Note: the PDK is modified. The flow below ran on IHP SG13G2 with a modified .lib file, in which the cells' delays, pin capacitances and power were randomly rescaled. The results are therefore not those of the original IHP SG13G2. The other PDK files (.lef, .gds, wire RC) are unchanged.

`src/rtl/ring_mod_mixer_if.sv`:
```
// Bus bundle between the tone-generator side and ring_mod_mixer: per-channel
// operands and modes in, one mixed mono sample plus status out.
interface ring_mod_mixer_if #(
    parameter int BITSIZE  = 16,
    parameter int CHANNELS = 2
);
    logic                          lrclk;
    logic [CHANNELS*BITSIZE-1:0]   in1;
    logic [CHANNELS*BITSIZE-1:0]   in2;
    logic [2*CHANNELS-1:0]         mode;
    logic signed [BITSIZE-1:0]     out;
    logic                          out_valid;
    logic                          busy;
    logic                          overrun;

    modport master (
        output lrclk, in1, in2, mode,
        input  out, out_valid, busy, overrun
    );

    modport slave (
        input  lrclk, in1, in2, mode,
        output out, out_valid, busy, overrun
    );
endinterface

```
`src/rtl/ring_mod_mixer.sv`:
```
// N-channel ring modulator / mixer: serial shift-add Q1.(BITSIZE-1) multiply per channel on bclk,
// saturating sum into one mono sample per frame. Define RINGMOD_ROUND_EN for round-half-up scaling.
module ring_mod_mixer #(
    parameter int BITSIZE  = 16,
    parameter int CHANNELS = 2
) (
    input  logic              bclk,
    input  logic              resetn,
    ring_mod_mixer_if.slave   bus
);
    localparam int W  = BITSIZE;
    localparam int PW = 2 * BITSIZE;
    localparam int AW = BITSIZE + $clog2(CHANNELS) + 1;
    localparam int CW = (CHANNELS > 1) ? $clog2(CHANNELS) : 1;
    localparam int BW = $clog2(BITSIZE);

    localparam logic [1:0] S_IDLE = 2'd0;
    localparam logic [1:0] S_MUL  = 2'd1;
    localparam logic [1:0] S_ACC  = 2'd2;
    localparam logic [1:0] S_OUT  = 2'd3;

    localparam logic signed [PW-1:0] P_MAX = {{(PW-W+1){1'b0}}, {(W-1){1'b1}}};
    localparam logic signed [PW-1:0] P_MIN = {{(PW-W+1){1'b1}}, {(W-1){1'b0}}};
    localparam logic signed [AW-1:0] A_MAX = {{(AW-W+1){1'b0}}, {(W-1){1'b1}}};
    localparam logic signed [AW-1:0] A_MIN = {{(AW-W+1){1'b1}}, {(W-1){1'b0}}};
    localparam logic signed [W-1:0]  W_MAX = {1'b0, {(W-1){1'b1}}};
    localparam logic signed [W-1:0]  W_MIN = {1'b1, {(W-1){1'b0}}};
`ifdef RINGMOD_ROUND_EN
    localparam logic signed [PW-1:0] P_HALF = {{(PW-W+1){1'b0}}, 1'b1, {(W-2){1'b0}}};
`endif

    function automatic logic signed [PW-1:0] sext_p(input logic signed [W-1:0] v);
        return {{(PW-W){v[W-1]}}, v};
    endfunction

    function automatic logic signed [AW-1:0] sext_a(input logic signed [W-1:0] v);
        return {{(AW-W){v[W-1]}}, v};
    endfunction

    // Product back to Q1.(W-1); only -1 * -1 can exceed the positive limit.
    function automatic logic signed [W-1:0] scale_sat(input logic signed [PW-1:0] p);
        logic signed [PW-1:0] s;
`ifdef RINGMOD_ROUND_EN
        s = (p + P_HALF) >>> (W - 1);
`else
        s = p >>> (W - 1);
`endif
        if (s > P_MAX)      return W_MAX;
        else if (s < P_MIN) return W_MIN;
        else                return s[W-1:0];
    endfunction

    function automatic logic signed [W-1:0] acc_sat(input logic signed [AW-1:0] a);
        if (a > A_MAX)      return W_MAX;
        else if (a < A_MIN) return W_MIN;
        else                return a[W-1:0];
    endfunction

    function automatic logic signed [W-1:0] select_term(
        input logic [1:0]            m,
        input logic signed [PW-1:0]  p,
        input logic signed [W-1:0]   a,
        input logic signed [W-1:0]   b
    );
        case (m)
            2'b00:   return scale_sat(p);
            2'b01:   return a;
            2'b10:   return b;
            default: return '0;
        endcase
    endfunction

    logic [1:0]                  state_q, state_d;
    logic                        lrclk_q, lrclk_d;
    logic [CW-1:0]               ch_q, ch_d;
    logic [BW-1:0]               bit_q, bit_d;
    logic signed [AW-1:0]        acc_q, acc_d;
    logic signed [W-1:0]         out_q, out_d;
    logic                        out_valid_q, out_valid_d;
    logic                        busy_q, busy_d;
    logic                        overrun_q, overrun_d;

    logic [CHANNELS*W-1:0]       in1_q, in1_d;
    logic [CHANNELS*W-1:0]       in2_q, in2_d;
    logic [2*CHANNELS-1:0]       mode_q, mode_d;
    logic signed [PW-1:0]        prod_q, prod_d;
    logic signed [PW-1:0]        mcand_q, mcand_d;
    logic [W-1:0]                mplier_q, mplier_d;

    logic                        frame_edge;
    logic                        last_ch;
    logic [CHANNELS*W-1:0]       in1_nxt, in2_nxt;
    logic [2*CHANNELS-1:0]       mode_nxt;
    logic signed [W-1:0]         term;

    assign frame_edge = bus.lrclk & ~lrclk_q;
    assign last_ch    = (ch_q == CW'(CHANNELS - 1));

    // Latched operands are consumed as a shift queue: slot 0 is always the current channel.
    assign in1_nxt  = in1_q >> W;
    assign in2_nxt  = in2_q >> W;
    assign mode_nxt = mode_q >> 2;
    assign term     = select_term(mode_q[1:0], prod_q, in1_q[W-1:0], in2_q[W-1:0]);

    always_comb begin
        state_d     = state_q;
        lrclk_d     = bus.lrclk;
        ch_d        = ch_q;
        bit_d       = bit_q;
        acc_d       = acc_q;
        out_d       = out_q;
        out_valid_d = 1'b0;
        busy_d      = busy_q;
        overrun_d   = overrun_q | (frame_edge & busy_q);
        in1_d       = in1_q;
        in2_d       = in2_q;
        mode_d      = mode_q;
        prod_d      = prod_q;
        mcand_d     = mcand_q;
        mplier_d    = mplier_q;

        if (out_valid_q) busy_d = 1'b0;

        case (state_q)
            S_IDLE: begin
                if (frame_edge && !busy_q) begin
                    in1_d    = bus.in1;
                    in2_d    = bus.in2;
                    mode_d   = bus.mode;
                    mcand_d  = sext_p(bus.in1[W-1:0]);
                    mplier_d = bus.in2[W-1:0];
                    prod_d   = '0;
                    ch_d     = '0;
                    bit_d    = '0;
                    acc_d    = '0;
                    busy_d   = 1'b1;
                    state_d  = S_MUL;
                end
            end
            S_MUL: begin
                // The multiplier's sign bit carries weight -2^(W-1), so the last step subtracts.
                if (mplier_q[0]) begin
                    if (bit_q == BW'(W - 1)) prod_d = prod_q - mcand_q;
                    else                     prod_d = prod_q + mcand_q;
                end
                mcand_d  = mcand_q <<< 1;
                mplier_d = mplier_q >> 1;
                bit_d    = bit_q + BW'(1);
                if (bit_q == BW'(W - 1)) state_d = S_ACC;
            end
            S_ACC: begin
                acc_d = acc_q + sext_a(term);
                if (last_ch) begin
                    state_d = S_OUT;
                end else begin
                    ch_d     = ch_q + CW'(1);
                    in1_d    = in1_nxt;
                    in2_d    = in2_nxt;
                    mode_d   = mode_nxt;
                    mcand_d  = sext_p(in1_nxt[W-1:0]);
                    mplier_d = in2_nxt[W-1:0];
                    prod_d   = '0;
                    bit_d    = '0;
                    state_d  = S_MUL;
                end
            end
            S_OUT: begin
                out_d       = acc_sat(acc_q);
                out_valid_d = 1'b1;
                state_d     = S_IDLE;
            end
            default: state_d = S_IDLE;
        endcase
    end

    always_ff @(posedge bclk) begin
        if (!resetn) begin
            state_q     <= S_IDLE;
            lrclk_q     <= 1'b0;
            ch_q        <= '0;
            bit_q       <= '0;
            acc_q       <= '0;
            out_q       <= '0;
            out_valid_q <= 1'b0;
            busy_q      <= 1'b0;
            overrun_q   <= 1'b0;
        end else begin
            state_q     <= state_d;
            lrclk_q     <= lrclk_d;
            ch_q        <= ch_d;
            bit_q       <= bit_d;
            acc_q       <= acc_d;
            out_q       <= out_d;
            out_valid_q <= out_valid_d;
            busy_q      <= busy_d;
            overrun_q   <= overrun_d;
        end
    end

    // Datapath registers are only consumed after a frame latch, so they need no reset.
    always_ff @(posedge bclk) begin
        in1_q    <= in1_d;
        in2_q    <= in2_d;
        mode_q   <= mode_d;
        prod_q   <= prod_d;
        mcand_q  <= mcand_d;
        mplier_q <= mplier_d;
    end

    assign bus.out       = out_q;
    assign bus.out_valid = out_valid_q;
    assign bus.busy      = busy_q;
    assign bus.overrun   = overrun_q;
endmodule

```
`src/flat_wrapper.sv`:
```
// flat-port wrapper written by rule: the top's interface ports become plain ports
module ring_mod_mixer_flat 
#(
    parameter int BITSIZE  = 16,
    parameter int CHANNELS = 2
)
  (bclk, resetn, bus_lrclk, bus_in1, bus_in2, bus_mode, bus_out, bus_out_valid, bus_busy, bus_overrun);
  ring_mod_mixer_if #(.BITSIZE(BITSIZE), .CHANNELS(CHANNELS)) bus_i ();
  input  logic bclk;
  input  logic resetn;
  input wire logic [$bits(bus_i.lrclk)-1:0] bus_lrclk;
  input wire logic [$bits(bus_i.in1)-1:0] bus_in1;
  input wire logic [$bits(bus_i.in2)-1:0] bus_in2;
  input wire logic [$bits(bus_i.mode)-1:0] bus_mode;
  output wire logic [$bits(bus_i.out)-1:0] bus_out;
  output wire logic [$bits(bus_i.out_valid)-1:0] bus_out_valid;
  output wire logic [$bits(bus_i.busy)-1:0] bus_busy;
  output wire logic [$bits(bus_i.overrun)-1:0] bus_overrun;
  assign bus_i.lrclk = bus_lrclk;
  assign bus_i.in1 = bus_in1;
  assign bus_i.in2 = bus_in2;
  assign bus_i.mode = bus_mode;
  assign bus_out = bus_i.out;
  assign bus_out_valid = bus_i.out_valid;
  assign bus_busy = bus_i.busy;
  assign bus_overrun = bus_i.overrun;
  ring_mod_mixer #(.BITSIZE(BITSIZE), .CHANNELS(CHANNELS)) u_core (.bclk(bclk), .resetn(resetn), .bus(bus_i));
endmodule
```
`config.mk`:
```
export PLATFORM = ihp-sg13g2
export DESIGN_NAME = ring_mod_mixer_flat
export DESIGN_NICKNAME = d
export VERILOG_FILES = /design/src/rtl/ring_mod_mixer_if.sv /design/src/rtl/ring_mod_mixer.sv /design/src/flat_wrapper.sv
export SDC_FILE = /design/constraint.sdc
export NUM_CORES = 1
export LEC_CHECK = 0
export BUFFER_PORTS_ARGS = -buffer_cell sg13g2_buf_4
export CORE_UTILIZATION = 58
export DETAILED_ROUTE_END_ITERATION = 8
export LIB_FILES = /design/modified/sg13g2_stdcell_typ_1p20V_25C.lib
export PLACE_DENSITY = 0.81
export SLEW_MARGIN = 15
export SYNTH_ARGS = -nofsm -noshare
export SYNTH_HDL_FRONTEND = slang
export SYNTH_SLANG_ARGS = --single-unit
```
`constraint.sdc`:
```
create_clock -name bclk -period 2.15 [get_ports bclk]
set_clock_uncertainty 0.15 [all_clocks]
set_input_delay 0.215 -clock bclk [delete_from_list [all_inputs] [get_ports bclk]]
set_output_delay 0.215 -clock bclk [all_outputs]
set_load 0.05 [all_outputs]
```
`ihp-sg13g2_excerpts/config.mk`:
```
# Some lines of ihp-sg13g2/config.mk
# The design's config.mk overrides what is set with ?=.
export DONT_USE_CELLS += \
sg13g2_lgcp_1 \
sg13g2_sighold \
sg13g2_slgcp_1 \
sg13g2_dfrbp_2
export CORE_MARGIN ?= 17.5
export PLACE_DENSITY ?= 0.65
export MIN_ROUTING_LAYER    ?= Metal2
export MAX_ROUTING_LAYER    ?= Metal5
```
`ihp-sg13g2_excerpts/tech.lef`:
```
# Some lines of ihp-sg13g2/lef/sg13g2_tech.lef
LAYER Metal1
  TYPE ROUTING ;
  DIRECTION HORIZONTAL ;
  PITCH 0.42 ;
  WIDTH 0.16 ;
END Metal1
LAYER Metal2
  TYPE ROUTING ;
  DIRECTION VERTICAL ;
  PITCH 0.48 ;
  WIDTH 0.20 ;
END Metal2
LAYER Metal3
  TYPE ROUTING ;
  DIRECTION HORIZONTAL ;
  PITCH 0.42 ;
  WIDTH 0.20 ;
END Metal3
LAYER Metal4
  TYPE ROUTING ;
  DIRECTION VERTICAL ;
  PITCH 0.48 ;
  WIDTH 0.20 ;
END Metal4
LAYER Metal5
  TYPE ROUTING ;
  DIRECTION HORIZONTAL ;
  PITCH 0.42 ;
  WIDTH 0.20 ;
END Metal5
# Some lines of ihp-sg13g2/lef/sg13g2_stdcell.lef
SITE CoreSite
  CLASS CORE ;
  SIZE 0.48 BY 3.78 ;
END CoreSite
```
`ihp-sg13g2_excerpts/setRC.tcl`:
```
# Some lines of ihp-sg13g2/setRC.tcl
# Resistance in kohm and capacitance in pF, per um of wire. Final timing uses extracted values instead.
set_layer_rc -layer Metal2 -resistance 2.53519E-03 -capacitance 1.69121E-04
set_layer_rc -layer Metal3 -resistance 1.54329E-03 -capacitance 1.82832E-04
set_layer_rc -layer Metal4 -resistance 6.31424E-04 -capacitance 1.66454E-04
set_layer_rc -layer Metal5 -resistance 6.84051E-04 -capacitance 8.57431E-05
set_wire_rc -signal -resistance 2.07259E-03 -capacitance 1.73072E-04
set_wire_rc -clock -resistance 2.48603E-03 -capacitance 1.44812E-04
```
`ihp-sg13g2_excerpts/modified/cells.lib`:
```
/* modified .lib (not the original values) */
/* Excerpt of the modified library that the flow read. Cells: for some kinds of gate, the type with
   the most instances after synthesis of the first run. Some cells of the worst setup path after
   synthesis of the first run are included. Some of that path's arcs have their delay table, with
   only the index points near the path's slews and loads. Of an arc's conditions, only those that
   set its delay on the path are kept. Further tables are examples, with their first few index
   points only. Everything else is left out. */
/* /design/modified/sg13g2_stdcell_typ_1p20V_25C.lib (modified) */
library (sg13g2_stdcell_typ_1p20V_25C) {
  delay_model : table_lookup;
  capacitive_load_unit (1,pf);
  leakage_power_unit : "1pW";
  time_unit : "1ns";
  voltage_unit : "1V";
  nom_voltage : 1.2;
  power_lut_template (POWER_7x7ds1) {
    variable_1 : input_transition_time;
    variable_2 : total_output_net_capacitance;
  }
  lu_table_template (TIMING_DELAY_7x7ds1) {
    variable_1 : input_net_transition;
    variable_2 : total_output_net_capacitance;
  }
  power_lut_template (passive_POWER_7x1ds1) {
    variable_1 : input_transition_time;
  }
  cell (sg13g2_a21o_1) {
    area : 12.7008;
    pin (X) {
      direction : "output";
      function : "((A1*A2)+B1)";
      timing () {
        related_pin : "A1";
        timing_sense : positive_unate;
        timing_type : combinational;
        when : "!B1";
        cell_fall (TIMING_DELAY_7x7ds1) {
          index_1 ("0.0186, 0.0966");
          index_2 ("0.001, 0.0234");
          values ( \
            "0.0460156, 0.077835", \
            "0.060957, 0.093115" \
          );
        }
      }
    }
    pin (A1) {
      direction : "input";
      capacitance : 0.0026904;
      rise_capacitance : 0.00268288;
      fall_capacitance : 0.00269794;
    }
    pin (A2) {
      direction : "input";
      capacitance : 0.00277927;
      rise_capacitance : 0.00282288;
      fall_capacitance : 0.00273565;
    }
    pin (B1) {
      direction : "input";
      capacitance : 0.00260531;
      rise_capacitance : 0.002669;
      fall_capacitance : 0.00254164;
    }
  }
  cell (sg13g2_a21oi_1) {
    area : 9.072;
    cell_leakage_power : 195.756;
    pin (Y) {
      direction : "output";
      function : "!((A1*A2)+B1)";
    }
    pin (A1) {
      direction : "input";
      capacitance : 0.00298378;
      rise_capacitance : 0.00295606;
      fall_capacitance : 0.0030115;
    }
    pin (A2) {
      direction : "input";
      capacitance : 0.003019;
      rise_capacitance : 0.00306486;
      fall_capacitance : 0.00297313;
    }
    pin (B1) {
      direction : "input";
      capacitance : 0.00284951;
      rise_capacitance : 0.00291931;
      fall_capacitance : 0.00277971;
    }
  }
  cell (sg13g2_and2_1) {
    area : 9.072;
    cell_leakage_power : 280.724;
    pin (X) {
      direction : "output";
      function : "(A*B)";
    }
    pin (A) {
      direction : "input";
      capacitance : 0.00259341;
      rise_capacitance : 0.00259526;
      fall_capacitance : 0.00259155;
    }
    pin (B) {
      direction : "input";
      capacitance : 0.00258684;
      rise_capacitance : 0.00264129;
      fall_capacitance : 0.00253239;
    }
  }
  cell (sg13g2_and4_1) {
    area : 14.5152;
    pin (X) {
      direction : "output";
      function : "(A*B*C*D)";
      timing () {
        related_pin : "C";
        timing_sense : positive_unate;
        timing_type : combinational;
        cell_fall (TIMING_DELAY_7x7ds1) {
          index_1 ("0.0186, 0.0966");
          index_2 ("0.001, 0.0234, 0.039");
          values ( \
            "0.0430623, 0.0776434, 0.0984144", \
            "0.0659154, 0.100951, 0.121798" \
          );
        }
      }
    }
    pin (A) {
      direction : "input";
      capacitance : 0.00241717;
      rise_capacitance : 0.00240353;
      fall_capacitance : 0.0024308;
    }
    pin (B) {
      direction : "input";
      capacitance : 0.00254571;
      rise_capacitance : 0.00258087;
      fall_capacitance : 0.00251054;
    }
    pin (C) {
      direction : "input";
      capacitance : 0.00254101;
      rise_capacitance : 0.00258567;
      fall_capacitance : 0.00249636;
    }
    pin (D) {
      direction : "input";
      capacitance : 0.00254913;
      rise_capacitance : 0.00260342;
      fall_capacitance : 0.00249484;
    }
  }
  cell (sg13g2_buf_1) {
    area : 7.2576;
    cell_leakage_power : 307.784;
    pin (X) {
      direction : "output";
      function : "A";
    }
    pin (A) {
      direction : "input";
      capacitance : 0.00328192;
      rise_capacitance : 0.00332446;
      fall_capacitance : 0.00323937;
    }
  }
  cell (sg13g2_buf_2) {
    area : 9.072;
    pin (X) {
      direction : "output";
      function : "A";
      timing () {
        related_pin : "A";
        timing_sense : positive_unate;
        timing_type : combinational;
        cell_rise (TIMING_DELAY_7x7ds1) {
          index_1 ("0.0186, 0.0966");
          index_2 ("0.001, 0.0468, 0.078");
          values ( \
            "0.0302769, 0.0681491, 0.0917822", \
            "0.0504945, 0.0889504, 0.112558" \
          );
        }
      }
    }
    pin (A) {
      direction : "input";
      capacitance : 0.00379793;
      rise_capacitance : 0.00386135;
      fall_capacitance : 0.0037345;
    }
  }
  cell (sg13g2_dfrbpq_1) {
    area : 48.9888;
    cell_leakage_power : 903.613;
    pin (Q) {
      direction : "output";
      function : "IQ";
      timing () {
        related_pin : "CLK";
        timing_sense : non_unate;
        timing_type : rising_edge;
        cell_fall (TIMING_DELAY_7x7ds1) {
          index_1 ("0.0186, 0.0966");
          index_2 ("0.001, 0.0234, 0.039");
          values ( \
            "0.092571, 0.125471, 0.146239", \
            "0.115136, 0.148112, 0.168962" \
          );
        }
      }
    }
    pin (CLK) {
      direction : "input";
      capacitance : 0.00332362;
      rise_capacitance : 0.00356322;
      fall_capacitance : 0.00304408;
      internal_power () {
        rise_power (passive_POWER_7x1ds1) {
          index_1 ("0.0186, 0.0966");
          values ( \
            "0.0173435, 0.016737" \
          );
        }
      }
    }
    pin (D) {
      direction : "input";
      capacitance : 0.00170354;
      rise_capacitance : 0.00169144;
      fall_capacitance : 0.00171566;
    }
    pin (RESET_B) {
      direction : "input";
      capacitance : 0.00610399;
      rise_capacitance : 0.00611591;
      fall_capacitance : 0.00609406;
    }
    ff (IQ,IQN) {
      clear : "RESET_B'";
      clocked_on : "CLK";
      next_state : "D";
    }
  }
  cell (sg13g2_inv_1) {
    area : 5.4432;
    cell_leakage_power : 85.6844;
    pin (Y) {
      direction : "output";
      function : "!(A)";
      timing () {
        related_pin : "A";
        timing_sense : negative_unate;
        timing_type : combinational;
        cell_rise (TIMING_DELAY_7x7ds1) {
          index_1 ("0.0186, 0.0966");
          index_2 ("0.001, 0.0234");
          values ( \
            "0.0180969, 0.0747093", \
            "0.0350534, 0.112094" \
          );
        }
      }
    }
    pin (A) {
      direction : "input";
      capacitance : 0.00301082;
      rise_capacitance : 0.00306516;
      fall_capacitance : 0.0029565;
    }
  }
  cell (sg13g2_mux2_1) {
    area : 18.144;
    cell_leakage_power : 706.993;
    pin (X) {
      direction : "output";
      function : "(!S*A0)+(S*A1)";
      timing () {
        related_pin : "S";
        timing_sense : negative_unate;
        timing_type : combinational;
        when : "(A0 * !A1)";
        cell_fall (TIMING_DELAY_7x7ds1) {
          index_1 ("0.0186, 0.0966");
          index_2 ("0.001, 0.0234");
          values ( \
            "0.112272, 0.165794", \
            "0.139314, 0.192778" \
          );
        }
      }
    }
    pin (A0) {
      direction : "input";
      capacitance : 0.00364252;
      rise_capacitance : 0.00369814;
      fall_capacitance : 0.00358688;
    }
    pin (A1) {
      direction : "input";
      capacitance : 0.00377884;
      rise_capacitance : 0.00383424;
      fall_capacitance : 0.00372344;
    }
    pin (S) {
      direction : "input";
      capacitance : 0.00661591;
      rise_capacitance : 0.00667653;
      fall_capacitance : 0.00655528;
    }
  }
  cell (sg13g2_nand2_1) {
    area : 7.2576;
    cell_leakage_power : 168.178;
    pin (Y) {
      direction : "output";
      function : "!(A*B)";
      internal_power () {
        related_pin : "B";
        rise_power (POWER_7x7ds1) {
          index_1 ("0.0186, 0.0966, 0.174");
          index_2 ("0.001, 0.0234");
          values ( \
            "0.0025895, 0.00278536", \
            "0.00238699, 0.00260465", \
            "0.00254143, 0.00252279" \
          );
        }
      }
    }
    pin (A) {
      direction : "input";
      capacitance : 0.00314566;
      rise_capacitance : 0.00319113;
      fall_capacitance : 0.0031002;
    }
    pin (B) {
      direction : "input";
      capacitance : 0.00324615;
      rise_capacitance : 0.00337467;
      fall_capacitance : 0.00311762;
    }
  }
  cell (sg13g2_nand4_1) {
    area : 10.8864;
    pin (Y) {
      direction : "output";
      function : "!(A*B*C*D)";
      timing () {
        related_pin : "A";
        timing_sense : negative_unate;
        timing_type : combinational;
        cell_fall (TIMING_DELAY_7x7ds1) {
          index_1 ("0.0186, 0.0966, 0.174");
          index_2 ("0.001, 0.0234");
          values ( \
            "0.0314282, 0.129916", \
            "0.0458061, 0.148226", \
            "0.0559367, 0.16651" \
          );
        }
      }
    }
    pin (A) {
      direction : "input";
      capacitance : 0.00312942;
      rise_capacitance : 0.00316369;
      fall_capacitance : 0.00309514;
    }
    pin (B) {
      direction : "input";
      capacitance : 0.00328127;
      rise_capacitance : 0.00338661;
      fall_capacitance : 0.00317592;
    }
    pin (C) {
      direction : "input";
      capacitance : 0.00330169;
      rise_capacitance : 0.00342088;
      fall_capacitance : 0.00318249;
    }
    pin (D) {
      direction : "input";
      capacitance : 0.00326928;
      rise_capacitance : 0.00340218;
      fall_capacitance : 0.00313639;
    }
  }
  cell (sg13g2_nor2_1) {
    area : 7.2576;
    cell_leakage_power : 116.922;
    pin (Y) {
      direction : "output";
      function : "!(A+B)";
      timing () {
        related_pin : "B";
        timing_sense : negative_unate;
        timing_type : combinational;
        cell_rise (TIMING_DELAY_7x7ds1) {
          index_1 ("0.0186, 0.0966, 0.174");
          index_2 ("0.001, 0.0234, 0.039");
          values ( \
            "0.0216207, 0.102409, 0.157366", \
            "0.0355742, 0.123945, 0.178962", \
            "0.0431113, 0.144234, 0.200037" \
          );
        }
      }
    }
    pin (A) {
      direction : "input";
      capacitance : 0.00383126;
      rise_capacitance : 0.00379535;
      fall_capacitance : 0.00386717;
    }
    pin (B) {
      direction : "input";
      capacitance : 0.00367802;
      rise_capacitance : 0.00377089;
      fall_capacitance : 0.00358513;
    }
  }
  cell (sg13g2_o21ai_1) {
    area : 9.072;
    cell_leakage_power : 220.354;
    pin (Y) {
      direction : "output";
      function : "!((A1+A2)*B1)";
      timing () {
        related_pin : "A1";
        timing_sense : negative_unate;
        timing_type : combinational;
        cell_fall (TIMING_DELAY_7x7ds1) {
          index_1 ("0.0186, 0.0966, 0.174, 0.3294");
          index_2 ("0.001, 0.0234, 0.039");
          values ( \
            "0.0259519, 0.079175, 0.115414", \
            "0.0409988, 0.0988708, 0.135372", \
            "0.0503362, 0.115527, 0.15347", \
            "0.0624232, 0.142547, 0.184773" \
          );
        }
      }
      internal_power () {
        related_pin : "B1";
        rise_power (POWER_7x7ds1) {
          index_1 ("0.0186, 0.0966");
          index_2 ("0.001, 0.0234, 0.039");
          values ( \
            "0.00262373, 0.00341938, 0.00340757", \
            "0.00238613, 0.00305371, 0.00311408" \
          );
        }
      }
    }
    pin (A1) {
      direction : "input";
      capacitance : 0.00380985;
      rise_capacitance : 0.00391452;
      fall_capacitance : 0.00370518;
    }
    pin (A2) {
      direction : "input";
      capacitance : 0.00377488;
      rise_capacitance : 0.00398612;
      fall_capacitance : 0.00356364;
    }
    pin (B1) {
      direction : "input";
      capacitance : 0.00362688;
      rise_capacitance : 0.00372857;
      fall_capacitance : 0.00352519;
    }
  }
  cell (sg13g2_or3_1) {
    area : 12.7008;
    cell_leakage_power : 309.684;
    pin (X) {
      direction : "output";
      function : "(A+B+C)";
    }
    pin (A) {
      direction : "input";
      capacitance : 0.00342438;
      rise_capacitance : 0.00343835;
      fall_capacitance : 0.00341043;
    }
    pin (B) {
      direction : "input";
      capacitance : 0.00333647;
      rise_capacitance : 0.00338498;
      fall_capacitance : 0.00328796;
    }
    pin (C) {
      direction : "input";
      capacitance : 0.00317207;
      rise_capacitance : 0.00329919;
      fall_capacitance : 0.00304495;
    }
  }
  cell (sg13g2_or4_1) {
    area : 14.5152;
    pin (X) {
      direction : "output";
      function : "(A+B+C+D)";
      timing () {
        related_pin : "A";
        timing_sense : positive_unate;
        timing_type : combinational;
        cell_fall (TIMING_DELAY_7x7ds1) {
          index_1 ("0.0186, 0.0966");
          index_2 ("0.001, 0.0234");
          values ( \
            "0.152786, 0.224099", \
            "0.174258, 0.245554" \
          );
        }
      }
    }
    pin (A) {
      direction : "input";
      capacitance : 0.00341596;
      rise_capacitance : 0.00343335;
      fall_capacitance : 0.00339858;
    }
    pin (B) {
      direction : "input";
      capacitance : 0.00329624;
      rise_capacitance : 0.00334257;
      fall_capacitance : 0.00324992;
    }
    pin (C) {
      direction : "input";
      capacitance : 0.00325299;
      rise_capacitance : 0.00332029;
      fall_capacitance : 0.00318571;
    }
    pin (D) {
      direction : "input";
      capacitance : 0.00314462;
      rise_capacitance : 0.00328227;
      fall_capacitance : 0.00300697;
    }
  }
  cell (sg13g2_tiehi) {
    area : 7.2576;
    cell_leakage_power : 78.3892;
    pin (L_HI) {
      direction : "output";
      function : "1";
    }
  }
  cell (sg13g2_xnor2_1) {
    area : 14.5152;
    cell_leakage_power : 426.54;
    pin (Y) {
      direction : "output";
      function : "!(A^B)";
      timing () {
        related_pin : "A";
        timing_sense : non_unate;
        timing_type : combinational;
        cell_rise (TIMING_DELAY_7x7ds1) {
          index_1 ("0.0186, 0.0966");
          index_2 ("0.001, 0.0234");
          values ( \
            "0.0489565, 0.167773", \
            "0.073744, 0.196725" \
          );
        }
      }
    }
    pin (A) {
      direction : "input";
      capacitance : 0.00832025;
      rise_capacitance : 0.00836937;
      fall_capacitance : 0.00827113;
    }
    pin (B) {
      direction : "input";
      capacitance : 0.0075307;
      rise_capacitance : 0.00756222;
      fall_capacitance : 0.00749917;
    }
  }
}
```
(results with the modified .lib)
# After elaboration in Yosys (flattened, before gate mapping)

Cells that the tools add are included.
Widths: inputs -> output; s select.

Flip-flop bits (word level): 193
Input bits: 71
Output and inout bits: 19
Logic and storage cells: 90

Add/subtract/negate cells: 5
$lt $le $gt $ge: 4
Equality and inequality tests: 10
Muxes and demuxes: 41
Bitwise gates (word level): 4
Reductions and logical operators: 11

Operators with widths:

| operator             | number |
|---|---|
| $mux 32              | 10 |
| $pmux 32 s3          | 2 |
| $pmux 32 s2          | 2 |
| $mux 16              | 6 |
| $pmux 16 s3          | 2 |
| $pmux 18 s2          | 1 |
| $add 32x32->32       | 1 |
| $sub 32x32->32       | 1 |
| $add 18x16->18       | 1 |
| $gt 18x16->1 const B | 1 |
| $lt 18x16->1 const B | 1 |
| $mux 18              | 1 |
| $gt 17x16->1 const B | 1 |
| $lt 17x16->1 const B | 1 |
| $mux 4               | 4 |
| $pmux 4 s3           | 1 |
| $pmux 2 s4           | 1 |
| $pmux 4 s2           | 1 |
| $eq 2x2->1 const B   | 3 |
| $mux 1               | 6 |
| $mux 2               | 3 |
| $ne 2x1->1 const B   | 3 |
| $reduce_and 3->1     | 2 |
| $add 4x1->4 const B  | 1 |
| other kinds (15)     | 19 |

# Longest topological paths before layout

Gate-level depths: netlist of the first run.

Depth in word-level cells: 6
Gate-level depth with buffers: 22
Gate-level depth less buffers: 16

# Worst setup path after synthesis of the first run

OpenSTA, ideal clock, no wires.

Path type: register to register
From: reg u_core.mcand_q[0]
To: reg u_core.prod_q[31]
Setup time: 0.069 ns
Arrival time: 1.635 ns
Path slack: 0.297 ns
Cell stages (with the launch flop): 21
Clock period less this slack: 1.853 ns
Path through: dfrbpq_1 -> buf_4 -> or4_1 -> buf_2 -> or3_1 -> and4_1 -> nor2_1 -> or3_1 -> nand4_1 -> buf_1 -> a221oi_1 -> o21ai_1 -> a21o_1 -> a221oi_1 -> buf_2 -> nor4_1 -> nor4_2 -> mux2_2 -> a21oi_2 -> mux2_1 -> nand3_1

Longest elaborated chain between the ends: 4

RTL lines:

| item                                             | line                                         | source |
|---|---|---|
| start: declaration                               | ring_mod_mixer.sv:87                         | `logic signed [PW-1:0] mcand_q, mcand_d;` |
| start signal: assignment                         | ring_mod_mixer.sv:206                        | `mcand_q <= mcand_d;` |
| $add 32x32->32 or $sub 32x32->32 (tied branches) | ring_mod_mixer.sv:144, ring_mod_mixer.sv:143 |  |
| $mux 32 (*)                                      | ring_mod_mixer.sv:143                        | `if (bit_q == BW'(W - 1)) prod_d = prod_q - mcand_q;` |
| $mux 32 (*)                                      | ring_mod_mixer.sv:142                        | `if (mplier_q[0]) begin` |
| $pmux 32 s3 (*)                                  | ring_mod_mixer.sv:124                        | `case (state_q)` |
| end signal: assignment                           | ring_mod_mixer.sv:205                        | `prod_q <= prod_d;` |
| end: declaration                                 | ring_mod_mixer.sv:86                         | `logic signed [PW-1:0] prod_q, prod_d;` |

Mark *: on every way between the ends. The rest lies on a longest branch, timed or not. The select of a mux whose other input is x is not followed.
A chain may end at the register's enable or synchronous reset.

# Worst setup path after layout of the first run

From: reg u_core.prod_q[31]
To: reg u_core.acc_q[14]

Longest elaborated chain between the ends: 6

RTL lines:

| item                   | line                  | source |
|---|---|---|
| $lt 17x16->1           | ring_mod_mixer.sv:49  | `else if (s < P_MIN) return W_MIN;` |
| $mux 16                | ring_mod_mixer.sv:49  |  |
| $mux 16 (*)            | ring_mod_mixer.sv:48  | `if (s > P_MAX) return W_MAX;` |
| $pmux 16 s3 (*)        | ring_mod_mixer.sv:65  | `case (m)` |
| $add 18x16->18 (*)     | ring_mod_mixer.sv:152 | `acc_d = acc_q + sext_a(term);` |
| $pmux 18 s2 (*)        | ring_mod_mixer.sv:124 |  |
| end signal: assignment | ring_mod_mixer.sv:182 | `acc_q <= '0;` |
| end signal: assignment | ring_mod_mixer.sv:192 | `acc_q <= acc_d;` |
| end: declaration       | ring_mod_mixer.sv:77  | `logic signed [AW-1:0] acc_q, acc_d;` |

Mark *: on every way between the ends. The rest lies on a longest branch, timed or not.

# The excerpt's cells in the synthesized netlist of the first run

Cells by type:

| cell type        | number | total area (sq um) |
|---|---|---|
| nand2_1          | 247    | 1792.6 |
| o21ai_1          | 246    | 2231.7 |
| dfrbpq_1         | 193    | 9454.8 |
| buf_1            | 167    | 1212.0 |
| nor2_1           | 143    | 1037.8 |
| a21oi_1          | 130    | 1179.4 |
| inv_1            | 102    | 555.2 |
| and2_1           | 55     | 499.0 |
| xnor2_1          | 54     | 783.8 |
| mux2_1           | 41     | 743.9 |
| a21o_1           | 35     | 444.5 |
| buf_2            | 18     | 163.3 |
| nand4_1          | 15     | 163.3 |
| or3_1            | 14     | 177.8 |
| and4_1           | 4      | 58.1 |
| or4_1            | 3      | 43.5 |
| tiehi            | 1      | 7.3 |
| other types (17) | 368    | 4082.1 |
| all cells        | 1836   | 24630.2 |

# Slew, load and delay along the worst setup path after synthesis of the first run

OpenSTA, ideal clock, no wires.

Path type: register to register
Clock arrival at the launching flip-flop: 0.0000 ns

Arc by arc:

| cell type | arc    | edges      | slew at the input (ns) | fanout | load capacitance (pF) | arc delay (ns) | output arrival (ns) |
|---|---|---|---|---|---|---|---|
| dfrbpq_1  | CLK->Q | rise->fall | 0.0000                 | 1      | 0.0051                | 0.0933         | 0.0933 |
| buf_4     | A->X   | fall->fall | 0.0158                 | 6      | 0.0269                | 0.0427         | 0.1360 |
| or4_1     | A->X   | fall->fall | 0.0190                 | 1      | 0.0037                | 0.1616         | 0.2976 |
| buf_2     | A->X   | fall->fall | 0.0364                 | 7      | 0.0221                | 0.0528         | 0.3504 |
| or3_1     | B->X   | fall->fall | 0.0252                 | 1      | 0.0025                | 0.1111         | 0.4615 |
| and4_1    | C->X   | fall->fall | 0.0269                 | 2      | 0.0072                | 0.0550         | 0.5165 |
| nor2_1    | B->Y   | fall->rise | 0.0216                 | 1      | 0.0034                | 0.0310         | 0.5475 |
| or3_1     | A->X   | rise->rise | 0.0305                 | 2      | 0.0057                | 0.0698         | 0.6173 |
| nand4_1   | A->Y   | rise->fall | 0.0325                 | 1      | 0.0032                | 0.0439         | 0.6612 |
| buf_1     | A->X   | fall->fall | 0.0436                 | 4      | 0.0122                | 0.0491         | 0.7103 |
| a221oi_1  | A2->Y  | fall->rise | 0.0256                 | 3      | 0.0114                | 0.1070         | 0.8173 |
| o21ai_1   | A1->Y  | rise->fall | 0.1047                 | 4      | 0.0119                | 0.0705         | 0.8878 |
| a21o_1    | A1->X  | fall->fall | 0.0529                 | 2      | 0.0059                | 0.0596         | 0.9474 |
| a221oi_1  | A2->Y  | fall->rise | 0.0180                 | 1      | 0.0039                | 0.0719         | 1.0193 |
| buf_2     | A->X   | rise->rise | 0.0591                 | 3      | 0.0148                | 0.0522         | 1.0716 |
| nor4_1    | C->Y   | rise->fall | 0.0233                 | 1      | 0.0073                | 0.0280         | 1.0995 |
| nor4_2    | A->Y   | fall->rise | 0.0449                 | 6      | 0.0287                | 0.1747         | 1.2742 |
| mux2_2    | S->X   | rise->fall | 0.1812                 | 3      | 0.0122                | 0.1905         | 1.4648 |
| a21oi_2   | B1->Y  | fall->rise | 0.0409                 | 1      | 0.0067                | 0.0324         | 1.4972 |
| mux2_1    | S->X   | rise->fall | 0.0285                 | 1      | 0.0031                | 0.1207         | 1.6180 |
| nand3_1   | A->Y   | fall->rise | 0.0290                 | 1      | 0.0017                | 0.0169         | 1.6349 |

Arrival time: 1.6349 ns
Required time: 1.9315 ns
Path slack: 0.2966 ns

(results with the modified .lib)
==> results.cfg, run 1 <==
[drt]
detail_route.drc_violations = 0
via_per_inst = 6.35
first_iter_violations = 1115
metal3_routed_wl_mm = 21.5
route.antenna.remaining_nets = 0
wire_per_inst_um = 24.7
drt-metal2-wl_mm = 28.0
drt_pre_antenna_iters = 5
routed-via-count = 14000
drt_wl_total_mm = 54.5
wl_metal4_mm = 4.98

[clocking]
cts_made_buffers = 49
clockBufferDepth = 3
clock_latency_ns = 0.23
clkSlewWorstSetupHoldPaths_ns = 0.02
cts_root_buf = sg13g2_buf_8
h-tree-depth = 5
clock-sinks = 193
tritoncts = done

[worst_setup_path]
critical_path_startpoint = u_core.prod_q[31]
r2r_slack_ns = 0.08
reg2reg_to = u_core.acc_q[14]
r2r_cells = 16
crit_path_top_delay_cell = sg13g2_nor4_1
cp.required_ns = 2.16
timing.critical_path.slowest_cell_delay_ns = 0.21
arrival_ns = 2.08
startpoint_type = register
worstSetupEndpoint = u_core.acc_q[14]
crit_path_max_fanout = 8
critPathCaptureType = register
criticalPathCategory = register to register
worstPathCellList = inv_1 > o21ai_1 > buf_1 > nor2_1 > a221oi_1 > nand3_1 > nor3_1 > or4_1 > nor4_1 > nor3_1 > a21oi_1 > nor4_1 > nand2_1 > a21oi_1 > mux2_1 > nand3_1
reg2reg_from = u_core.prod_q[31]

[finish]
postLayoutCoreUtil_pct = 70.6
drive_gt1_share_pct = 6.94
num-fill-cells = 1936
final_nets = 2278
synthToLayoutAreaGrowth_pct = 20.2
antenna-diode-count = 0

[synth]
synthDominantAreaCellType = sg13g2_dfrbpq_1
ys.flop_type = sg13g2_dfrbpq_1
ys_seq_area_share_pct = 38.4
synth_top_cells_by_count = sg13g2_nand2_1, sg13g2_o21ai_1, sg13g2_dfrbpq_1
ys_top_cells_by_area = sg13g2_dfrbpq_1, sg13g2_o21ai_1, sg13g2_nand2_1
synth_area_sq_um = 24600
synth.most_common_cell = sg13g2_nand2_1
yosysUniqueCellTypes = 34
netlist.area_leader.share_pct = 38.4
synth_cells = 1836
syn_avg_cell_area_sq_um = 13.4
yosys_register_bits = 193
yosys_warnings = 1

[die]
design.core.area_sq_um = 41900
rows = 54
floorplan.initialDensity_pct = 58.7
n_tap_cell = 0
fp.dieH_um = 241
die-area_sq_um = 58100
io_pins = 90
die_w_um = 241

[sta]
final.period_utilization_pct = 96.5
drv_fanout = 1
final_period_minus_worst_setup_slack_ns = 2.07
tns_ns = 0
fin_ws_ns = 0.0752
slew_headroom_pct = 86.4
timing.final.hold_violations = 0
tightest_slew_ns = 0.341
slew_viol_final = 0
setup_viol_count_final = 0
achievable-frequency_mhz = 482
fin_worst_hold_slack_ns = 0.0101

[run_status]
outcome = finished, violations left
failing_checks = max-fanout violations

[power]
power.leakage_nw = 1620
ir_drop_uv = 11300
total_power_mw = 19.0
power-per-cell-area_nw_per_um2 = 642

[global_route]
first_global_vias = 13100
grt_first_pass_wirelength_mm = 85.1
grt_antenna_before_repair = 0
grt_start_max_net_pins = 17
groute.usage.overall_pct = 12.1
grt_remaining_overflow = 0

[place]
io_buffer_count = 89
dpl.hpwl_mm = 40.0
place_congestion = 0.532
dpl_worst_slack_ns = 0.0912

[worst_hold_path]
hold_start = u_core.in2_q[14]
hold_class = register to register

[run]
maxCapViolCount = 0
==> report_power, final <==
| part | switching, mW | total, mW | internal, mW |
|---|---|---|---|
| registers | 0.491 | 9.45 | 8.96 |
| clock network | 1.40 | 5.74 | 4.34 |
| logic | 1.98 | 3.82 | 1.84 |
| total | 3.87 | 19.0 | 15.1 |
==> worst min path at each step <==
stage | to | slack (ns) | depth (start not counted)
2_1_floorplan | u_core.in1_q[10] | 0.0009 | 2
3_3_place_gp | u_core.mplier_q[4] | 0.007 | 2
3_5_place_dp | u_core.mplier_q[2] | 0.009 | 2
4_1_cts | u_core.mcand_q[3] | 0.0007 | 5
5_1_grt | u_core.mcand_q[12] | 0.01 | 5
6_report | u_core.in2_q[14] | 0.01 | 2
==> sequential cells by signal, summed over array words and instances (netlist names) <==
name	flops
u_core.bus.out_valid	1
u_core.mcand_q	32
u_core.acc_q	18
u_core.ch_q	1
u_core.bus.busy	1
u_core.lrclk_q	1
u_core.in2_q	32
u_core.mplier_q	16
u_core.prod_q	32
u_core.mode_q	4
u_core.state_q	2
u_core.bit_q	4
u_core.bus.out	16
u_core.bus.overrun	1
u_core.in1_q	32
==> cell type report <==
| class | instances | area (sq um) | area share (%) |
|---|---|---|---|
| multi-input cells | 1343 | 13100 | 44.2 |
| flip-flops and latches | 193 | 9450 | 31.9 |
| repair buffers | 325 | 3620 | 12.2 |
| clock buffers | 50 | 1510 | 5.10 |
| tie cells | 193 | 1400 | 4.73 |
| inverters | 102 | 555 | 1.87 |
==> metal layers <==
layer / vias up / part of all wire, % / GRT usage (%)
Metal5: - / 0.042 / 0
Metal4: 6 / 9.1 / 0.978
Metal3: 745 / 39 / 17.0
Metal2: 6286 / 51 / 32.1
Metal1: 6978 / - / -
==> through the flow <==
step | instances | area [sq um]
floorplan | 2028 | 26000
CTS | 2196 | 29500
global route | 2206 | 29600
detailed placement | 2084 | 27000
finish | 2206 | 29600
global placement | 2084 | 27000
==> layout by cell type (no fill, tap or decap), drive strengths merged, types with 35 or more instances in the layout <==
master / count
dlygate4sd3: 67
a21oi: 131
mux2: 42
nand2: 247
tiehi: 193
xnor2: 54
a21o: 35
nand3: 71
inv: 102
buf: 308
nor2: 144
a22oi: 104
and2: 55
o21ai: 246
dfrbpq: 193
==> timing repair <==
item,4_1_cts,5_1_grt
hold endpoints to repair,78,7
setup buffers,0,5
hold buffers,62,5
endpoints found under the setup margin,0,6
resized for setup,0,2
==> worst max-delay path: cells and delay by family, from the launching register on <==
family	cells	cell delay, ns
flops	1	0.15
simple gates	9	0.87
compound gates	4	0.49
buf+inv	2	0.23
mux	1	0.15
==> kinds of logic (layout without fill, tap and decap cells) <==
family | after synthesis | count (layout) | share of synthesized area (%)
flops | 193 | 193 | 38.4
buf+inv | 299 | 477 | 8.55
compound gates | 545 | 545 | 22.0
simple gates | 681 | 681 | 23.5
xor+xnor | 75 | 75 | 4.42
other cells | 1 | 193 | 0.0295
mux | 42 | 42 | 3.10
Power figures use the tool's default switching activity.
==> run 2, diff against run 1 <==
--- a/config.mk
+++ b/config.mk
@@ -10,6 +10,7 @@
 export DETAILED_ROUTE_END_ITERATION = 8
 export LIB_FILES = /design/modified/sg13g2_stdcell_typ_1p20V_25C.lib
 export PLACE_DENSITY = 0.81
+export RECOVER_POWER = 25
 export SLEW_MARGIN = 15
 export SYNTH_ARGS = -nofsm -noshare
 export SYNTH_HDL_FRONTEND = slang
(results with the modified .lib)
==> results.cfg, run 2 (synthesis gave the netlist of run 1 again) <==
[run_status]
outcome = finished, violations left
failing_checks = max-fanout violations

[worst_setup_path]
cp.required_ns = 2.16
reg2reg_to = u_core.acc_q[14]
critPathBufInv = 2
timing.critical_path.slowest_cell_delay_ns = 0.21
arrival_ns = 2.09
path_delay_family = simple AND/OR/NAND/NOR gates
critPathCaptureType = register
r2r_slack_ns = 0.07
crit_path_max_fanout = 8
reg2reg_from = u_core.prod_q[31]
startpoint_type = register
r2r_cells = 16
crit_path_top_delay_cell = sg13g2_nor4_1
criticalPathCategory = register to register
worstPathCellList = inv_1 > o21ai_1 > buf_1 > nor2_1 > a221oi_1 > nand3_1 > nor3_1 > or4_1 > nor4_1 > nor3_1 > a21oi_1 > nor4_1 > nand2_1 > a21oi_1 > mux2_1 > nand3_1

[die]
fp.dieH_um = 241
io_pins = 90
rows = 54
design.core.area_sq_um = 41900
die_w_um = 241
n_tap_cell = 0
floorplan.initialDensity_pct = 58.7
die-area_sq_um = 58100

[clocking]
clkSlewWorstSetupHoldPaths_ns = 0.02
h-tree-depth = 5
cts_root_buf = sg13g2_buf_8
clockBufferDepth = 3
clock_latency_ns = 0.23
clock-sinks = 193
cts_made_buffers = 49
tritoncts = done

[power]
total_power_mw = 19.0
intPower_mw = 15.1
power_frac_seq_pct = 49.7
proportion_of_power_drawn_by_combinational_gates_pct = 20.1
ir_drop_uv = 11200
power-per-cell-area_nw_per_um2 = 645
p_switching_mw = 3.87
netSwitchingFraction_pct = 20.3
power.leakage_nw = 1620
clockPowerShare_pct = 30.2

[place]
place_congestion = 0.532
dp_cells = 2084
dpl.hpwl_mm = 40.0
io_buffer_count = 89
dpl-instance-area_sq_um = 27000

[drt]
drt_wl_total_mm = 54.5
route.antenna.remaining_nets = 0
detail_route.drc_violations = 0
drt_pre_antenna_iters = 5
via_per_inst = 6.35
routed-via-count = 14000
first_iter_violations = 1109
wire_per_inst_um = 24.7

[finish]
stdcell_area_sq_um = 29500
layout_commonest_cell = sg13g2_nand2_1
antenna-diode-count = 0
final_cell_mix = sg13g2_nand2_1, sg13g2_o21ai_1, sg13g2_dfrbpq_1, sg13g2_tiehi, sg13g2_buf_1
num-fill-cells = 1949
seq_cell_area_sq_um = 9450
final_nets = 2278
postLayoutCoreUtil_pct = 70.3
layoutNonFillerInstCount = 2206
multiInputGateArea_sq_um = 13100
synthToLayoutAreaGrowth_pct = 19.7
drive_gt1_share_pct = 5.98

[sta]
final.period_utilization_pct = 97.0
slew_viol_final = 0
drv_fanout = 1
slew_headroom_pct = 86.3
tns_ns = 0
final_period_minus_worst_setup_slack_ns = 2.08
setup_viol_count_final = 0
tightest_slew_ns = 0.344
timing.final.hold_violations = 0
achievable-frequency_mhz = 480

[global_route]
groute.usage.overall_pct = 12.1
grt_first_pass_wirelength_mm = 85.1
grt_start_max_net_pins = 17
first_global_vias = 13100
grt_remaining_overflow = 0
grt_antenna_before_repair = 0

[worst_hold_path]
worst_hold_path.endpoint = u_core.in2_q[14]
hold_start = u_core.in2_q[14]
hold_class = register to register
timing.hold.worst_path_depth = 2

[run]
maxCapViolCount = 0
## run 2: cell count changes in the layout (fill, tap and decap cells not counted)
cell | before | now
sg13g2_dlygate4sd2_1 | 0 | 1
sg13g2_buf_4 | 89 | 68
sg13g2_buf_1 | 167 | 187
## run 2: tightest hold or removal path: stages, from the launching register on
cell	delay, ns
sg13g2_dfrbpq_1	0.10
sg13g2_nand2_1	0.02
sg13g2_o21ai_1	0.02
## run 2: power by group through the flow
stage / logic, mW / registers, mW / clock network [mW]
5_1_grt: 4.12 / 9.52 / 5.93
3_5_place_dp: 3.53 / 9.47 / 0
3_3_place_gp: 3.42 / 9.45 / 0
2_1_floorplan: 3.18 / 9.17 / 0
4_1_cts: 3.69 / 9.44 / 5.75
6_report: 3.82 / 9.45 / 5.73
## run 2: timing repair
item	in CTS	in global routing
endpoints found under the hold margin	78	7
gates resized for setup	0	2
setup buffers	0	5
hold buffers	62	5
setup endpoints to repair	0	6
## run 2: metrics by stage
| stage | hold slack [ns] | setup slack [ns] |
|---|---|---|
| 2_1_floorplan | 0.000918 | 0.297 |
| 3_3_place_gp | 0.00677 | 0.165 |
| 3_5_place_dp | 0.00871 | 0.0912 |
| 4_1_cts | 0.000726 | 0.0786 |
| 5_1_grt | 0.00968 | -0.000908 |
| 6_report | 0.00998 | 0.0654 |
## run 2: worst max-delay path by stage
stage                       from                 to  slack (ns)  cells past startpoint
2_1_floorplan  u_core.mcand_q[0]  u_core.prod_q[31]        0.30                     20
6_report       u_core.prod_q[31]   u_core.acc_q[14]        0.07                     16
5_1_grt        u_core.mcand_q[3]  u_core.prod_q[31]     -0.0009                     16
3_3_place_gp   u_core.mcand_q[1]  u_core.prod_q[31]        0.17                     17
3_5_place_dp   u_core.prod_q[31]   u_core.acc_q[17]        0.09                     16
4_1_cts        u_core.prod_q[31]   u_core.acc_q[17]        0.08                     16
## run 2: routing by layer
metal	part of all wire (%)	up-vias	track usage [%]	routed length, um
Metal2	51	6290	32.1	27900
Metal3	40	725	17.0	21500
Metal5	0.020	-	0	11
Metal1	-	6981	-	-
Metal4	9.2	3	0.978	5040
## run 2: final cells by class
cell class                      count  share of cell area, %
Clock buffer                       50                   5.13
Inverter                          102                   1.88
Multi-Input combinational cell   1343                   44.4
Sequential cell                   193                   32.1
Tie cell                          193                   4.75
Timing Repair Buffer              325                   11.8
==> run 3, diff against run 2 <==
--- a/config.mk
+++ b/config.mk
@@ -5,11 +5,12 @@
 export SDC_FILE = /design/constraint.sdc
 export NUM_CORES = 1
 export LEC_CHECK = 0
+export ABC_AREA = 1
 export BUFFER_PORTS_ARGS = -buffer_cell sg13g2_buf_4
 export CORE_UTILIZATION = 58
 export DETAILED_ROUTE_END_ITERATION = 8
 export LIB_FILES = /design/modified/sg13g2_stdcell_typ_1p20V_25C.lib
-export PLACE_DENSITY = 0.81
+export PLACE_DENSITY = 0.83
 export RECOVER_POWER = 25
 export SLEW_MARGIN = 15
 export SYNTH_ARGS = -nofsm -noshare
(results with the modified .lib)
==> results.cfg, run 3 <==
[synth]
post_synth_and_or_nand_nor_area_fraction_pct = 23.8
synth_cells = 1453
synthDominantAreaCellType = sg13g2_dfrbpq_1
synth_top_cells_by_count = sg13g2_nand2_1, sg13g2_a21oi_1, sg13g2_dfrbpq_1
ys_seq_area_share_pct = 47.4
synth.most_common_cell = sg13g2_nand2_1
yosysUniqueCellTypes = 28
syn_avg_cell_area_sq_um = 13.7
synth_comb_area_leader = simple AND/OR/NAND/NOR gates
yosys_register_bits = 193
ys.flop_type = sg13g2_dfrbpq_1
synth-xor-area-share_pct = 3.20
synth_compound_gate_area_share_pct = 18.7
yosys_warnings = 1
ys_top_cells_by_area = sg13g2_dfrbpq_1, sg13g2_nand2_1, sg13g2_a21oi_1
synth_area_sq_um = 20000
muxShareOfSynthArea_pct = 0
netlist.area_leader.share_pct = 47.4

[finish]
drive_gt1_share_pct = 7.71
final_nets = 1953
synthToLayoutAreaGrowth_pct = 27.0
layoutNonFillerInstCount = 1881
num-fill-cells = 1448
antenna-diode-count = 0
layout_commonest_cell = sg13g2_nand2_1
multiInputGateArea_sq_um = 9130
stdcell_area_sq_um = 25300
final_cell_mix = sg13g2_nand2_1, sg13g2_a21oi_1, sg13g2_dfrbpq_1, sg13g2_tiehi, sg13g2_inv_1
seq_cell_area_sq_um = 9450

[worst_hold_path]
hold_class = register to register

[run_status]
failing_checks = max-fanout violations
outcome = finished, violations left

[die]
floorplan.initialDensity_pct = 59.5
die-area_sq_um = 48600
rows = 48
io_pins = 90
fp.dieH_um = 221
design.core.area_sq_um = 33500
die_w_um = 221
n_tap_cell = 0

[worst_setup_path]
critical-path-top-cell-by-count = sg13g2_nor2_2
path_delay_family = simple AND/OR/NAND/NOR gates
r2r_cells = 30
cp.required_ns = 2.16
critPathCaptureType = register
criticalPathCategory = register to register
worstSetupEndpoint = u_core.prod_q[31]
timing.critical_path.slowest_cell_delay_ns = 0.14
r2r_slack_ns = 0.14
reg2reg_to = u_core.prod_q[31]
arrival_ns = 2.02
critical_path_cell_count = 30
startpoint_type = register
crit_path_top_delay_cell = sg13g2_dfrbpq_1
reg2reg_from = u_core.mcand_q[0]
critPathBufInv = 4
critical_path_startpoint = u_core.mcand_q[0]
crit_path_max_fanout = 6

[power]
ir_drop_uv = 16300
power.leakage_nw = 1180
power-per-cell-area_nw_per_um2 = 843
total_power_mw = 21.4

[place]
place_congestion = 0.517
io_buffer_count = 89
dp_cells = 1760
dpl-instance-area_sq_um = 22800
dpl.hpwl_mm = 31.0

[clocking]
clkSlewWorstSetupHoldPaths_ns = 0.02
cts_made_buffers = 49
tritoncts = done
h-tree-depth = 5
clockBufferDepth = 3
ctsResizeCount = 0
clock_latency_ns = 0.22
clock-sinks = 193
cts_root_buf = sg13g2_buf_8

[global_route]
groute.usage.overall_pct = 11.6
grt_first_pass_wirelength_mm = 66.9
grt_start_max_net_pins = 17
first_global_vias = 10400
grt_remaining_overflow = 0
grt_antenna_before_repair = 0

[drt]
routed-via-count = 10700
first_iter_violations = 666
wire_per_inst_um = 22.3
via_per_inst = 5.70
drt_pre_antenna_iters = 5
drt_wl_total_mm = 42.0
detail_route.drc_violations = 0
route.antenna.remaining_nets = 0
metal3_routed_wl_mm = 17.6
wl_metal4_mm = 2.55
drt-metal2-wl_mm = 21.8

[sta]
tightest_slew_ns = 0.259
final_period_minus_worst_setup_slack_ns = 2.01
drv_fanout = 1
tns_ns = 0
slew_viol_final = 0
achievable-frequency_mhz = 497
slew_headroom_pct = 89.7
setup_viol_count_final = 0
timing.final.hold_violations = 0
final.period_utilization_pct = 93.6

[run]
maxCapViolCount = 0
## run 3: through the flow
| step | hold WS [ns] | utilization (%) | worst slack (ns) |
|---|---|---|---|
| 2_1_floorplan | 0.00233 | - | 0.424 |
| 3_3_place_gp | 0.00911 | 68.1 | 0.247 |
| 3_5_place_dp | 0.0105 | 68.1 | 0.163 |
| 4_1_cts | 0.00408 | 75.9 | 0.159 |
| 5_1_grt | 0.0105 | 75.6 | -0.0171 |
| 6_report | 0.00826 | 75.6 | 0.137 |
## run 3: worst min-delay path by stage
stage | startpoint | to | slack [ns] | cells past startpoint
floorplan | u_core.in2_q[31] | u_core.in2_q[31] | 0.002 | 2
global placement | u_core.prod_q[27] | u_core.prod_q[27] | 0.009 | 2
detailed placement | u_core.in1_q[23] | u_core.in1_q[23] | 0.01 | 2
CTS | bus_in1[0] | u_core.in1_q[0] | 0.004 | 5
global route | bus_in1[0] | u_core.mcand_q[0] | 0.01 | 5
finish | u_core.bus.overrun | u_core.bus.overrun | 0.008 | 2
## run 3: cell type report
type	instances	area share, %
Clock buffer	50	5.96
Inverter	159	3.52
Multi-Input combinational cell	1034	36.0
Sequential cell	193	37.3
Tie cell	193	5.53
Timing Repair Buffer	252	11.7
## run 3: cells by family (layout without fill, tap and decap cells)
| family | count (synthesis) | after routing |
|---|---|---|
| AOI/OAI and AO/OA | 390 | 390 |
| other | 1 | 193 |
| DFF | 193 | 193 |
| xor gates and xnor gates | 44 | 44 |
| and+or+nand+nor | 600 | 600 |
| buffers and inverters | 225 | 461 |
## run 3: what timing repair did
item | in CTS | in global routing
hold buffers | 68 | 0
endpoints found under the hold margin | 100 | 0
setup buffers | 0 | 3
endpoints found under the setup margin | 0 | 3
## run 3: routing by layer
layer	vias up	part of all wire (%)	track usage (%)
Metal1	5567	-	-
Metal2	4745	52	29.6
Metal3	402	42	17.6
Metal4	2	6.1	0.506
Metal5	-	0.040	0
## run 3: worst register-to-register path: cells and delay by family, from the launching register on
family                 cells  stage delay [ns]
AO/OA/AOI/OAI              4             0.26
XOR/XNOR                   1             0.12
buffers and inverters      4             0.20
flip-flops                 1             0.14
AND/OR/NAND/NOR           21             1.09
## run 3: power breakdown
| part | total (mW) | switching (mW) | internal, mW |
|---|---|---|---|
| Clock | 5.68 | 1.34 | 4.34 |
| Combinational | 4.97 | 2.72 | 2.25 |
| Sequential | 10.7 | 0.607 | 10.1 |
